--- src/rtl/mem_arbiter_if.sv ---
// Request/grant bundle between the processors and the memory arbiter.
// The processors drive the requests; the arbiter drives the grant side.
interface mem_arbiter_if #(
   parameter int PORT_COUNT = 4
);
   localparam int SW = $clog2(PORT_COUNT);

   logic [PORT_COUNT-1:0] i_req_rd;
   logic [PORT_COUNT-1:0] i_req_wr;
   logic [PORT_COUNT-1:0] o_grant_rd;
   logic [PORT_COUNT-1:0] o_grant_wr;
   logic [SW-1:0]         o_sel;
   logic                  o_busy;

   modport master (
      output i_req_rd,
      output i_req_wr,
      input  o_grant_rd,
      input  o_grant_wr,
      input  o_sel,
      input  o_busy
   );

   modport slave (
      input  i_req_rd,
      input  i_req_wr,
      output o_grant_rd,
      output o_grant_wr,
      output o_sel,
      output o_busy
   );
endinterface

--- src/rtl/mem_arbiter.sv ---
// Round-robin read/write memory arbiter with a bounded hold time
// and a mandatory idle bubble between grants.
module mem_arbiter #(
   parameter int PORT_COUNT = 4,
   parameter int MAX_HOLD   = 8
) (
   input logic          i_clk,
   input logic          i_rst,
   mem_arbiter_if.slave bus
);
   localparam int SW = $clog2(PORT_COUNT);

   typedef enum logic [1:0] {
      IDLE,
      GNT_RD,
      GNT_WR
   } state_t;

   state_t                state;
   logic [SW-1:0]         rr_ptr;
   logic [SW-1:0]         sel;
   logic [SW-1:0]         win;
   logic [SW-1:0]         next_ptr;
   logic [7:0]            hold_cnt;
   logic [PORT_COUNT-1:0] grant_rd;
   logic [PORT_COUNT-1:0] grant_wr;
   logic [PORT_COUNT-1:0] elig;
   logic [PORT_COUNT-1:0] win_oh;
   logic                  busy;
   logic                  found;
   logic                  keep;
   logic                  hold_max;
   int                    idx;

   assign elig = bus.i_req_rd | bus.i_req_wr;

   // First eligible port at or after rr_ptr, wrapping modulo PORT_COUNT.
   always_comb begin
      found = 1'b0;
      win   = '0;
      idx   = 0;
      for (int i = 0; i < PORT_COUNT; i++) begin
         idx = int'(rr_ptr) + i;
         if (idx >= PORT_COUNT) idx = idx - PORT_COUNT;
         if (!found && elig[idx]) begin
            found = 1'b1;
            win   = SW'(idx);
         end
      end
   end

   assign win_oh   = PORT_COUNT'(1) << win;
   assign next_ptr = (win == SW'(PORT_COUNT - 1)) ? '0 : win + SW'(1);
   assign hold_max = (hold_cnt == 8'(MAX_HOLD - 1));

   always_comb begin
      keep = 1'b0;
      if (state == GNT_RD) keep = bus.i_req_rd[sel];
      if (state == GNT_WR) keep = bus.i_req_wr[sel];
   end

   always_ff @(posedge i_clk) begin
      if (i_rst) begin
         state    <= IDLE;
         rr_ptr   <= '0;
         hold_cnt <= '0;
         grant_rd <= '0;
         grant_wr <= '0;
         sel      <= '0;
         busy     <= 1'b0;
      end else begin
         unique case (state)
            IDLE: begin
               if (found) begin
                  // Write wins when the port asks for both.
                  if (bus.i_req_wr[win]) begin
                     state    <= GNT_WR;
                     grant_wr <= win_oh;
                     grant_rd <= '0;
                  end else begin
                     state    <= GNT_RD;
                     grant_rd <= win_oh;
                     grant_wr <= '0;
                  end
                  sel      <= win;
                  rr_ptr   <= next_ptr;
                  hold_cnt <= '0;
                  busy     <= 1'b1;
               end
            end
            GNT_RD, GNT_WR: begin
               if (!keep || hold_max) begin
                  state    <= IDLE;
                  grant_rd <= '0;
                  grant_wr <= '0;
                  sel      <= '0;
                  busy     <= 1'b0;
                  hold_cnt <= '0;
               end else begin
                  hold_cnt <= hold_cnt + 8'd1;
               end
            end
            default: state <= IDLE;
         endcase
      end
   end

   assign bus.o_grant_rd = grant_rd;
   assign bus.o_grant_wr = grant_wr;
   assign bus.o_sel      = sel;
   assign bus.o_busy     = busy;
endmodule

--- src/flat_wrapper.sv ---
// flat-port wrapper written by rule: the top's interface ports become plain ports
module mem_arbiter_flat 
#(
   parameter int PORT_COUNT = 4,
   parameter int MAX_HOLD   = 8
)
  (i_clk, i_rst, bus_i_req_rd, bus_i_req_wr, bus_o_grant_rd, bus_o_grant_wr, bus_o_sel, bus_o_busy);
  mem_arbiter_if #(.PORT_COUNT(PORT_COUNT)) bus_i ();
  input logic i_clk;
  input logic i_rst;
  input wire logic [$bits(bus_i.i_req_rd)-1:0] bus_i_req_rd;
  input wire logic [$bits(bus_i.i_req_wr)-1:0] bus_i_req_wr;
  output wire logic [$bits(bus_i.o_grant_rd)-1:0] bus_o_grant_rd;
  output wire logic [$bits(bus_i.o_grant_wr)-1:0] bus_o_grant_wr;
  output wire logic [$bits(bus_i.o_sel)-1:0] bus_o_sel;
  output wire logic [$bits(bus_i.o_busy)-1:0] bus_o_busy;
  assign bus_i.i_req_rd = bus_i_req_rd;
  assign bus_i.i_req_wr = bus_i_req_wr;
  assign bus_o_grant_rd = bus_i.o_grant_rd;
  assign bus_o_grant_wr = bus_i.o_grant_wr;
  assign bus_o_sel = bus_i.o_sel;
  assign bus_o_busy = bus_i.o_busy;
  mem_arbiter #(.PORT_COUNT(PORT_COUNT), .MAX_HOLD(MAX_HOLD)) u_core (.i_clk(i_clk), .i_rst(i_rst), .bus(bus_i));
endmodule
--- config.mk ---
export PLATFORM = asap7
export DESIGN_NAME = mem_arbiter_flat
export DESIGN_NICKNAME = d
export VERILOG_FILES = /design/src/rtl/mem_arbiter_if.sv /design/src/rtl/mem_arbiter.sv /design/src/flat_wrapper.sv
export SDC_FILE = /design/constraint.sdc
export NUM_CORES = 1
export LEC_CHECK = 0
export ABC_AREA = 1
export BUFFER_PORTS_ARGS = -buffer_cell BUFx2_ASAP7_75t_R
export CAP_MARGIN = 15
export CORE_MARGIN = 1
export CORE_UTILIZATION = 64
export CORNER = BC
export CTS_CLUSTER_DIAMETER = 30
export DETAILED_ROUTE_END_ITERATION = 10
export PLACE_DENSITY = 0.93
export SYNTH_ARGS = -nofsm -noshare
export SYNTH_HDL_FRONTEND = slang
export SYNTH_SLANG_ARGS = --single-unit
--- constraint.sdc ---
# times in ps, capacitances in fF
create_clock -name i_clk -period 370 [get_ports i_clk]
set_input_delay 74 -clock i_clk [delete_from_list [all_inputs] [get_ports i_clk]]
set_output_delay 74 -clock i_clk [all_outputs]
set_load 1 [all_outputs]
# After elaboration in Yosys (flattened, before gate mapping)
# Index checks and enable logic that the tools add are counted.
[op_classes]
reduce_logical = 15
addsub = 9
eq_ne = 6
magnitude_cmp = 10
shift = 1
bitwise = 1
n_mux = 52
[ops]
columns = ["op", "count"]
rows = [
  ["$lt 32x4->1 const B", 4],
  ["$mux 32", 4],
  ["$ge 32x4->1 const B", 3],
  ["$sub 32x4->32 const B", 3],
  ["$mux 4", 5],
  ["$mux 1", 19],
  ["$mux 2", 9],
  ["$mux 8", 2],
  ["$pmux 4 s2", 2],
  ["$pmux 8 s2", 1],
  ["$bmux 1 s2", 7],
  ["$add 8x1->8 const B", 1],
  ["$eq 8x3->1 const B", 1],
  ["$pmux 2 s2", 2],
  ["$add 2x2->3 const B", 2],
  ["$lt 2x3->1 const B", 2],
  ["$reduce_and 2->1", 3],
  ["$eq 2x2->1 const B", 2],
  ["$logic_not 1->1", 4],
  ["$ne 2x1->1 const B", 2],
  ["$or 4x4->4", 1],
  ["$shl 1x2->4 const A", 1],
  ["$sub 2x3->4 const B", 1],
  ["$add 2x1->3 const B", 1],
  ["other kinds (10)", 12],
]
[word_totals]
ff_bits = 23
in_bits = 10
output_inout_bits = 11
elab_cells = 101

# Depth between registers and ports, before layout
# Gate-level depths: netlist of run 1.
[logic_depth]
ltp_word = 20
depth_mapped = 15
depth_no_buf = 14

# Least setup slack after synthesis of run 1
# Ideal clock, no wire load.
[synth_path]
kind = "input-to-reg"
start = "input bus_i_req_wr[0]"
end = "register u_core.hold_cnt[1]"
path_buffers = 1
setup_ps = 15.3
path_stages = 11
required_ps = 354.7
t_arrival_ps = 235.1
slack_ps = 119.6
path_cell_list = "OAI21x1 -> NAND2x1 -> NOR2x2 -> NAND2x2 -> NAND2x2 -> NAND2x2 -> NAND2x2 -> NAND2x2 -> INVx5 -> BUFx12f -> AND3x1"
[synth_between]
elab_chain_len = 16
elab_cells_between_ends = 32
classes_between = "eq/ne: 1; mux: 21; bitwise: 1; reduce/logical: 9"
[synth_lines]
columns = ["item", "line", "source"]
rows = [
  ["start, declared", "flat_wrapper.sv:12", "input wire logic [$bits(bus_i.i_req_wr)-1:0] bus_i_req_wr;"],
  ["$or 4x4->4", "mem_arbiter.sv:35", "assign elig = bus.i_req_rd | bus.i_req_wr;"],
  ["$bmux 1 s2", "mem_arbiter.sv:45", "if (!found && elig[idx]) begin"],
  ["$mux 1 (implied by the code) (2 in series)", "mem_arbiter.sv:45", ""],
  ["$mux 1", "mem_arbiter.sv:45", ""],
  ["$logic_not 1->1", "mem_arbiter.sv:45", ""],
  ["$logic_and 1x1->1", "mem_arbiter.sv:45", ""],
  ["$mux 1", "mem_arbiter.sv:45", ""],
  ["$logic_not 1->1", "mem_arbiter.sv:45", ""],
  ["$logic_and 1x1->1", "mem_arbiter.sv:45", ""],
  ["$mux 1", "mem_arbiter.sv:45", ""],
  ["$logic_not 1->1", "mem_arbiter.sv:45", ""],
  ["$logic_and 1x1->1", "mem_arbiter.sv:45", ""],
  ["$mux 1", "mem_arbiter.sv:45", ""],
  ["$ne 2x1->1 (no source line)", "n/a", ""],
  ["$reduce_and 2->1 (no source line)", "n/a", ""],
  ["end signal, assigned", "mem_arbiter.sv:100", "hold_cnt <= hold_cnt + 8'd1;"],
  ["end, declared", "mem_arbiter.sv:24", "logic [7:0] hold_cnt;"],
]
# Parallel ways exist; a longest one is shown, timed or not. The select of a mux whose other input is x is not followed.
# A chain may end at the register's enable or synchronous reset.

# Worst setup path after layout of run 1
[layout_path]
start = "register u_core.rr_ptr[0]"
end = "register u_core.grant_wr[0] (netlist: u_core.bus.o_grant_wr[0])"
[layout_between]
elab_chain_len = 20
elab_cells_between_ends = 49
classes_between = "add/sub: 7; order compare: 4; eq/ne: 1; shift: 1; mux: 29; reduce/logical: 7"
[layout_lines]
columns = ["item", "line", "source"]
rows = [
  ["start, declared", "mem_arbiter.sv:20", "logic [SW-1:0] rr_ptr;"],
  ["start signal, assigned", "mem_arbiter.sv:86", "rr_ptr <= next_ptr;"],
  ["branches (longest 20 deep; another with $sub 32x4->32)", "n/a", ""],
  ["end signal, assigned", "mem_arbiter.sv:78", "grant_wr <= win_oh;"],
  ["end, declared", "mem_arbiter.sv:26", "logic [PORT_COUNT-1:0] grant_wr;"],
]
# Several ways; the timed one is not identified. The select of a mux whose other input is x is not followed.

==> results of run 1 <==
## state kept, by name, indices dropped and copies added (netlist names)
register               count
u_core.rr_ptr              2
u_core.hold_cnt            8
u_core.bus.o_busy          1
u_core.state               2
u_core.bus.o_sel           2
u_core.bus.o_grant_rd      4
u_core.bus.o_grant_wr      4
## cells by family after synthesis
logic type	synth area share (%)
flip-flops	25.6
AND/OR/NAND/NOR	34.0
buffers and inverters	11.4
AO/OA/AOI/OAI	27.8
XOR/XNOR	1.28
## through the flow
| stage | setup WS [ps] | util (%) | hold WS, ps |
|---|---|---|---|
| 3_5_place_dp | 77.1 | 72.2 | 36.0 |
| 4_1_cts | 77.1 | 73.4 | 37.6 |
| 5_1_grt | 67.1 | 73.4 | 39.2 |
| 3_3_place_gp | 81.7 | 72.2 | 36.0 |
| 6_report | 75.3 | 73.4 | 37.6 |
| 2_1_floorplan | 120 | - | 35.1 |
## critical path: cells and delay by family, from the launching register on
family / cells / cell delay (ps)
xor+xnor: 1 / 28
compound gates: 4 / 65
simple gates: 5 / 71
buf+inv: 2 / 39
flops: 1 / 81
## power groups by stage
stage                     logic, uW  registers, uW  clock network (uW)
after floorplan                 495            156                   0
after global placement          514            170                   0
after detailed placement        518            171                   0
after CTS                       520            167                58.7
after global routing            542            168                61.0
final                           520            167                58.0
## final cells by class
cell class	instances	area (sq um)
Clock buffer	4	0.452
Fill cell	176	10.5
Inverter	46	2.23
Multi-Input combinational cell	152	16.5
Sequential cell	23	6.71
Tap cell	46	1.34
Timing Repair Buffer	21	1.55
## routing by layer
layer  global-route usage (%)  up-vias  part of all wire (%)
M1                          -      757                     -
M2                       18.6      990                    37
M3                       17.2      104                    49
M4                       2.58       17                    10
M5                       1.64        0                   3.0
M6                          0        0                     0
M7                          0        -                     0
## placed cells by master (no fill, tap or decap), types with 2 or more instances in the layout
cell type,instances
NAND2x2,14
AOI21x1,16
AND2x2,7
BUFx2,23
INVx3,3
NAND3x1,4
OAI22x1,2
DFFHQNx1,23
AO21x2,2
NAND2x1,21
AO21x1,13
AO22x1,2
NOR3x1,2
INVx1,41
OAI21x1,23
NOR2x2,4
NOR2x1,21
AND3x1,9
OA21x2,7
## worst max-delay path by stage
stage / startpoint / endpoint / slack (ps) / cells past startpoint
floorplan: bus_i_req_wr[0] / u_core.hold_cnt[1] / 120 / 11
global placement: u_core.rr_ptr[0] / u_core.bus.o_grant_wr[0] / 82 / 12
detailed placement: u_core.rr_ptr[0] / u_core.bus.o_grant_wr[0] / 77 / 12
CTS: u_core.rr_ptr[0] / u_core.bus.o_grant_wr[0] / 77 / 12
global route: u_core.rr_ptr[0] / u_core.bus.o_grant_wr[0] / 67 / 12
finish: u_core.rr_ptr[0] / u_core.bus.o_grant_wr[0] / 75 / 12
==> impl_metrics.json, run 1 <==
{
  "outcome": "completed",
  "remaining_drc_errors": 0,
  "route.m3.wl_microns": 213,
  "drt-total-wl_microns": 431,
  "combPwrFrac_pct": 69.8,
  "syn-num-nets": 235,
  "start_util_pct": 66.7,
  "skew_ps": 2.96,
  "htree_levels": 1,
  "syn-mean-instance-area_sq_um": 0.116,
  "grt_pass1_wl_microns": 748,
  "vias_per_cell": 6.40,
  "power.density_nw_per_um2": 25900,
  "ys.flop_type": "DFFHQNx1",
  "synthTopCellsByArea": "DFFHQNx1 26%, OAI21x1 10%, NAND2x2 7.8%",
  "seq_power_share_pct": 22.4,
  "critPathLaunchType": "flip-flop",
  "r2r_cells": 12,
  "required_ps": 399,
  "synth_most_common_cell": "INVx1",
  "cp.arrival_ps": 323,
  "yosysTopAreaCellShare_pct": 25.6,
  "reg2reg_to": "u_core.bus.o_grant_wr[0]",
  "period_minus_slack_ps": 295,
  "design_area_sq_um": 28.8,
  "ir_drop_mv": 8.05,
  "ys_ff_latch": 23,
  "cts_buffer_depth": 2,
  "syn-cell-area_sq_um": 26.2,
  "hp-start": "u_core.bus.o_grant_rd[3]",
  "yosysTopAreaCell": "DFFHQNx1",
  "tritoncts": "built",
  "post-cts-setup-buffer-count": 0,
  "synthArstFlopShare_pct": 0,
  "setup_viol": 0,
  "post_route_cells_drive_above_1_share_pct": 26.8,
  "period_share_pct": 79.6,
  "portBuffers": 20,
  "critPathMaxStageDelay_ps": 81,
  "rrSetupSlack_ps": 75,
  "cts_sinks": 23,
  "core_area_sq_um": 39.2,
  "hold_depth": 1,
  "cp_slowest_cell": "DFFHQNx1",
  "maxSlewHeadroom_pct": 70.0,
  "seq_area_frac_synth_pct": 25.6,
  "intPower_uw": 346,
  "ioPinCount": 21,
  "firstDrtPassIters": 2,
  "timing.rr.start": "u_core.rr_ptr[0]",
  "holdPathEnd": "u_core.bus.o_grant_rd[3]",
  "final_nets": 257,
  "die_w_microns": 8.40,
  "dp_hpwl_microns": 360,
  "grt-ovfl-total": 0,
  "cts_resized": 0,
  "antenna_left": 0,
  "first_global_vias": 1783,
  "critPathKind": "reg -> reg",
  "crit_chain": "BUFx3 > XOR2x1 > OAI21x1 > NAND2x2 > NOR2x1 > NAND2x1 > OAI21x1 > AOI21x1 > NOR2x2 > INVx3 > NAND2x1 > OAI21x1",
  "rsz0062_at_grt": "false",
  "area_growth_pct": 9.91,
  "yosys_warnings": 1,
  "grt_max_degree": 14,
  "drv_slew": 0,
  "die_h_microns": 8.40,
  "initialDrtViolationCount": 29,
  "diodes": 0,
  "ctsHoldBuffers": 0,
  "synthTopCellsByCount": "41 x INVx1, 23 x DFFHQNx1, 23 x OAI21x1",
  "finalWeightedCongestion": 0.517,
  "vias": 1868,
  "maxCapViolations": 0,
  "setup_tns_ps": 0,
  "instances_no_fill": 292,
  "ys_types": 28,
  "pwr-share-clk_pct": 7.8,
  "finalPower_uw": 744,
  "dr_wl_m4_microns": 44,
  "die_area_sq_um": 70.5,
  "worst-slew-pin-transition_ps": 95.9,
  "numCtsBuffers": 3,
  "fmax_mhz": 3390,
  "hold_class": "reg -> reg",
  "clk_latency_ps": 35,
  "wl_m2_microns": 160,
  "cts_root_buf": "BUFx2",
  "power.switching_uw": 398,
  "path_common_cell": "OAI21x1",
  "clk_pin_slew_worst_paths_ps": 29,
  "track_usage_pct": 8.27,
  "postSynthCellCount": 225,
  "placed_cells": 288,
  "swShare_pct": 53.5,
  "cp_max_fo": 9,
  "leakage_uw": 0.0172,
  "critPathCaptureType": "flip-flop",
  "row_count": 23,
  "hold_violations": 0,
  "wl_per_cell_microns": 1.48,
  "placed_area_sq_um": 28.3
}
(Power assumes the default switching activity.)
==> run 2: changes to the inputs <==
--- a/config.mk
+++ b/config.mk
@@ -9,11 +9,11 @@
 export BUFFER_PORTS_ARGS = -buffer_cell BUFx2_ASAP7_75t_R
 export CAP_MARGIN = 15
 export CORE_MARGIN = 1
-export CORE_UTILIZATION = 64
+export CORE_UTILIZATION = 53
 export CORNER = BC
 export CTS_CLUSTER_DIAMETER = 30
 export DETAILED_ROUTE_END_ITERATION = 10
-export PLACE_DENSITY = 0.93
+export PLACE_DENSITY = 0.83
 export SYNTH_ARGS = -nofsm -noshare
 export SYNTH_HDL_FRONTEND = slang
 export SYNTH_SLANG_ARGS = --single-unit
==> constraint.sdc (replaced) <==
# times in ps, capacitances in fF
create_clock -name i_clk -period 241 [get_ports i_clk]
set_input_delay 48.2 -clock i_clk [delete_from_list [all_inputs] [get_ports i_clk]]
set_output_delay 48.2 -clock i_clk [all_outputs]
set_load 1 [all_outputs]
==> impl_metrics.json, run 2 (synthesized netlist as in run 1, its figures left out) <==
{
  "row_count": 25,
  "area_growth_pct": 25.6,
  "placed_cells": 330,
  "cts_root_buf": "BUFx2",
  "worst-slew-pin-transition_ps": 45.5,
  "first_global_vias": 1921,
  "remaining_drc_errors": 0,
  "layout_common_cells": "39 x INVx1, 39 x BUFx3, 23 x OAI21x1, 23 x BUFx2, 23 x DFFHQNx1",
  "critPathLaunchType": "flip-flop",
  "design_area_sq_um": 32.9,
  "grt-ovfl-total": 0,
  "cts_sinks": 23,
  "diodes": 0,
  "critPathKind": "reg -> reg",
  "setup_slack_ps": -10.2,
  "cp.arrival_ps": 279,
  "htree_levels": 1,
  "pre_cts_ws_ps": -8.97,
  "cp_max_fo": 5,
  "antenna_left": 0,
  "core_area_sq_um": 47.0,
  "wl_m2_microns": 187,
  "hold_violations": 0,
  "finalPower_uw": 1360,
  "ioPinCount": 21,
  "setup_viol": 9,
  "maxCapViolations": 0,
  "die_h_microns": 9.03,
  "clk_latency_ps": 37,
  "leakage_uw": 0.0210,
  "required_ps": 269,
  "instances_no_fill": 337,
  "utilization_pct": 69.9,
  "outcome": "finished, violations left",
  "fmax_mhz": 3980,
  "placed_area_sq_um": 32.0,
  "ir_drop_mv": 9.01,
  "drt-total-wl_microns": 485,
  "grt_pass1_wl_microns": 800,
  "cts_buffer_depth": 2,
  "tritoncts": "built",
  "skew_ps": 3.32,
  "violations": "negative setup slack",
  "die_area_sq_um": 81.5,
  "critPathCaptureType": "flip-flop",
  "finalWeightedCongestion": 0.524,
  "portBuffers": 20,
  "vias_per_cell": 5.80,
  "start_util_pct": 55.7,
  "final_nets": 298,
  "nFillCells": 253,
  "die_w_microns": 9.03,
  "power.density_nw_per_um2": 41500,
  "largest_register_ffs": 8,
  "track_usage_pct": 7.73,
  "dr_wl_m4_microns": 52,
  "vias": 1954,
  "period_share_pct": 104,
  "route.m3.wl_microns": 240,
  "period_minus_slack_ps": 251,
  "wl_per_cell_microns": 1.44,
  "initialDrtViolationCount": 15,
  "post_route_cells_drive_above_1_share_pct": 39.4,
  "grt_max_degree": 14,
  "clk_pin_slew_worst_paths_ps": 30,
  "rsz0062_at_grt": "true",
  "firstDrtPassIters": 2,
  "drv_slew": 0,
  "dp_hpwl_microns": 407,
  "top_register": "u_core.hold_cnt",
  "numCtsBuffers": 3,
  "maxSlewHeadroom_pct": 85.8,
  "hold_class": "in -> reg"
}
-- run 2: power by group --
part	leakage (uW)	switching (uW)	internal, uW
Clock	0.000359	45.0	45.1
Combinational	0.0169	601	432
Sequential	0.00375	25.4	214
Total	0.0210	672	691
-- run 2: what timing repair did --
| action | CTS | global route |
|---|---|---|
| pin swaps | 4 | 12 |
| hold buffers | 0 | 0 |
| gates resized for setup | 1 | 6 |
| endpoints found under the hold margin | 0 | 0 |
| gates cloned | 0 | 1 |
| setup endpoints to repair | 9 | 14 |
| setup buffers | 0 | 2 |
-- run 2: per-stage QoR --
stage          setup TNS (ps)  hold WS (ps)
2_1_floorplan          -0.497          35.1
3_3_place_gp            -37.8          36.3
3_5_place_dp            -62.5          36.1
4_1_cts                 -23.2          18.6
5_1_grt                  -149          18.1
6_report                -63.9          18.7
-- run 2: layer usage --
layer  up-vias  track usage, %  share of wire [%]
M2        1024            17.3                 39
M7           -               0                  0
M5           0            1.80                1.2
M1         838               -                  -
M6           0               0                  0
M4           6            2.24                 11
M3          86            15.9                 49
-- run 2: path summary, 6_finish.rpt --
check | start | endpoint | slack, ps | cells after the start
max | u_core.rr_ptr[0] | u_core.bus.o_grant_rd[3] | -10 | 13
min | i_rst | u_core.bus.o_grant_rd[2] | 19 | 2
max reg2reg | u_core.rr_ptr[0] | u_core.bus.o_grant_rd[3] | -10 | 13
min reg2reg | u_core.bus.o_grant_rd[3] | u_core.bus.o_grant_rd[3] | 37 | 1
-- run 2: critical path, cell delays in order, from the launching register on --
cell and delay [ps]:
DFFHQNx1 48, BUFx3 22, OAI21x1 16, INVx1 12, NOR2x1 14, NAND2x2 12
OAI21x1 17, NAND2x2 19, INVx3 10, OAI21x1 13, AOI21x1 14, NOR2x2 17
NAND2x1 14, OAI22x1 10
-- run 2: cell type report --
cell class              count  area (sq um)  area share, %
multi-input cells         152          16.7           50.8
flip-flops and latches     23          6.71           20.4
repair buffers             62          5.31           16.1
inverters                  46          2.26           6.87
well taps                  50          1.46           4.43
clock buffers               4         0.452           1.37
==> run 3: changes to the inputs <==
--- a/config.mk
+++ b/config.mk
@@ -13,7 +13,7 @@
 export CORNER = BC
 export CTS_CLUSTER_DIAMETER = 30
 export DETAILED_ROUTE_END_ITERATION = 10
-export PLACE_DENSITY = 0.83
+export PLACE_DENSITY_LB_ADDON = 0.05
 export SYNTH_ARGS = -nofsm -noshare
 export SYNTH_HDL_FRONTEND = slang
 export SYNTH_SLANG_ARGS = --single-unit
==> impl_metrics.json, run 3 (synthesized netlist as in run 1, its figures left out) <==
{
  "combPwrFrac_pct": 76.0,
  "crit_chain": "BUFx6f > INVx6 > OAI21x1 > BUFx3 > AOI21x1 > NOR2x1 > NAND2x1 > NAND2x1 > NAND3x1 > AOI21x1 > NOR2x2 > NAND2x1 > OAI22x1",
  "wl_per_cell_microns": 1.46,
  "layout_commonest_cell": "INVx1",
  "clk_latency_ps": 36,
  "power.density_nw_per_um2": 41200,
  "period_share_pct": 103,
  "post-cts-setup-buffer-count": 0,
  "diodes": 0,
  "power.switching_uw": 677,
  "ioPinCount": 21,
  "crit_family": "simple AND/OR/NAND/NOR gates",
  "initialDrtViolationCount": 12,
  "drt-total-wl_microns": 496,
  "skew_ps": 3.21,
  "critPathKind": "reg -> reg",
  "swShare_pct": 49.4,
  "htree_levels": 1,
  "path_depth": 13,
  "intPower_uw": 694,
  "rsz0062_at_grt": "true",
  "critPathMaxStageDelay_ps": 42,
  "instances_no_fill": 339,
  "route.m3.wl_microns": 266,
  "placed_area_sq_um": 32.4,
  "core_area_sq_um": 47.0,
  "fmax_mhz": 4020,
  "drv_slew": 0,
  "setup_slack_ps": -7.79,
  "antenna_left": 0,
  "grt_pass1_wl_microns": 829,
  "hold_violations": 0,
  "top_register": "u_core.hold_cnt",
  "vias_per_cell": 5.83,
  "nFillCells": 270,
  "row_count": 25,
  "cts_sinks": 23,
  "pwr-share-clk_pct": 6.6,
  "tritoncts": "built",
  "r2r_cells": 13,
  "vias": 1977,
  "wl_m2_microns": 189,
  "path_common_cell": "NAND2x1",
  "track_usage_pct": 8.07,
  "maxSlewHeadroom_pct": 85.4,
  "design_area_sq_um": 33.3,
  "worst-slew-pin-transition_ps": 46.6,
  "hold_depth": 2,
  "violations": "negative setup slack",
  "seq_power_share_pct": 17.5,
  "grt_max_degree": 14,
  "whs_ps": 20.6,
  "cp.arrival_ps": 275,
  "placed_cells": 334,
  "cp_max_fo": 10,
  "cp_slowest_cell": "DFFHQNx1",
  "required_ps": 267,
  "dr_wl_m4_microns": 27,
  "die_w_microns": 9.03,
  "numCtsBuffers": 3,
  "period_minus_slack_ps": 249,
  "post_route_cells_drive_above_1_share_pct": 39.8,
  "maxCapViolations": 0,
  "largest_register_ffs": 8,
  "die_area_sq_um": 81.5,
  "finalWeightedCongestion": 0.545,
  "hold_class": "in -> reg",
  "final_nets": 300,
  "critPathCaptureType": "flip-flop",
  "dp_hpwl_microns": 419,
  "worst-path-buf-inv": 3,
  "ir_drop_mv": 9.51,
  "critPathLaunchType": "flip-flop",
  "die_h_microns": 9.03,
  "leakage_uw": 0.0213,
  "cts_buffer_depth": 2,
  "outcome": "finished, violations left",
  "remaining_drc_errors": 0,
  "firstDrtPassIters": 2,
  "first_global_vias": 1984,
  "cts_root_buf": "BUFx2",
  "portBuffers": 20,
  "start_util_pct": 55.7,
  "grt-ovfl-total": 0,
  "area_growth_pct": 27.2,
  "clk_pin_slew_worst_paths_ps": 30,
  "ctsHoldBuffers": 0,
  "setup_viol": 6,
  "layout_common_cells": "40 x INVx1, 37 x BUFx3, 23 x OAI21x1, 23 x BUFx2, 23 x DFFHQNx1"
}
-- run 3: power by group through the flow --
stage                     clock (uW)  combinational (uW)  sequential, uW
after detailed placement           0                1010             246
after CTS                       91.0                1020             240
after global placement             0                1010             246
after global routing            94.7                1080             242
final                           90.1                1040             240
after floorplan                    0                 769             239
-- run 3: routing by layer --
layer	vias to the layer above	part of all wire, %	track usage (%)
M1	843	-	-
M3	80	54	18.0
M2	1036	38	17.0
M4	18	5.4	1.72
M7	-	0	0
M5	0	2.4	1.96
M6	0	0	0
-- run 3: final timing paths --
kind	endpoint	slack [ps]	startpoint
min	u_core.bus.o_grant_rd[2]	21	i_rst
min reg2reg	u_core.bus.o_grant_rd[3]	38	u_core.bus.o_grant_rd[3]
max	u_core.bus.o_grant_rd[0]	-8	u_core.rr_ptr[0]
max reg2reg	u_core.bus.o_grant_rd[0]	-8	u_core.rr_ptr[0]
-- run 3: area by class of cell --
class / instances / area (sq um) / share of cell area (%)
Sequential cell: 23 / 6.71 / 20.1
Multi-Input combinational cell: 152 / 16.9 / 50.6
Inverter: 46 / 2.25 / 6.74
Timing Repair Buffer: 63 / 5.54 / 16.6
Clock buffer: 4 / 0.452 / 1.36
Tap cell: 50 / 1.46 / 4.38
Timing Repair inverter: 1 / 0.0583 / 0.175
-- run 3: through the flow --
stage	total power [uW]	utilization (%)	setup TNS, ps	setup WS (ps)
detailed placement	1260	69.0	-57.8	-8.12
floorplan	1010	-	-0.497	-0.166
global route	1420	70.9	-107	-15.1
global placement	1260	69.0	-49.7	-6.33
CTS	1350	70.0	-18.1	-5.43
finish	1370	70.9	-29.4	-7.79
-- run 3: what timing repair did --
| item | 4_1_cts | 5_1_grt |
|---|---|---|
| gates cloned | 0 | 1 |
| gates resized for setup | 1 | 6 |
| pin swaps | 1 | 1 |
| endpoints found under the setup margin | 6 | 15 |
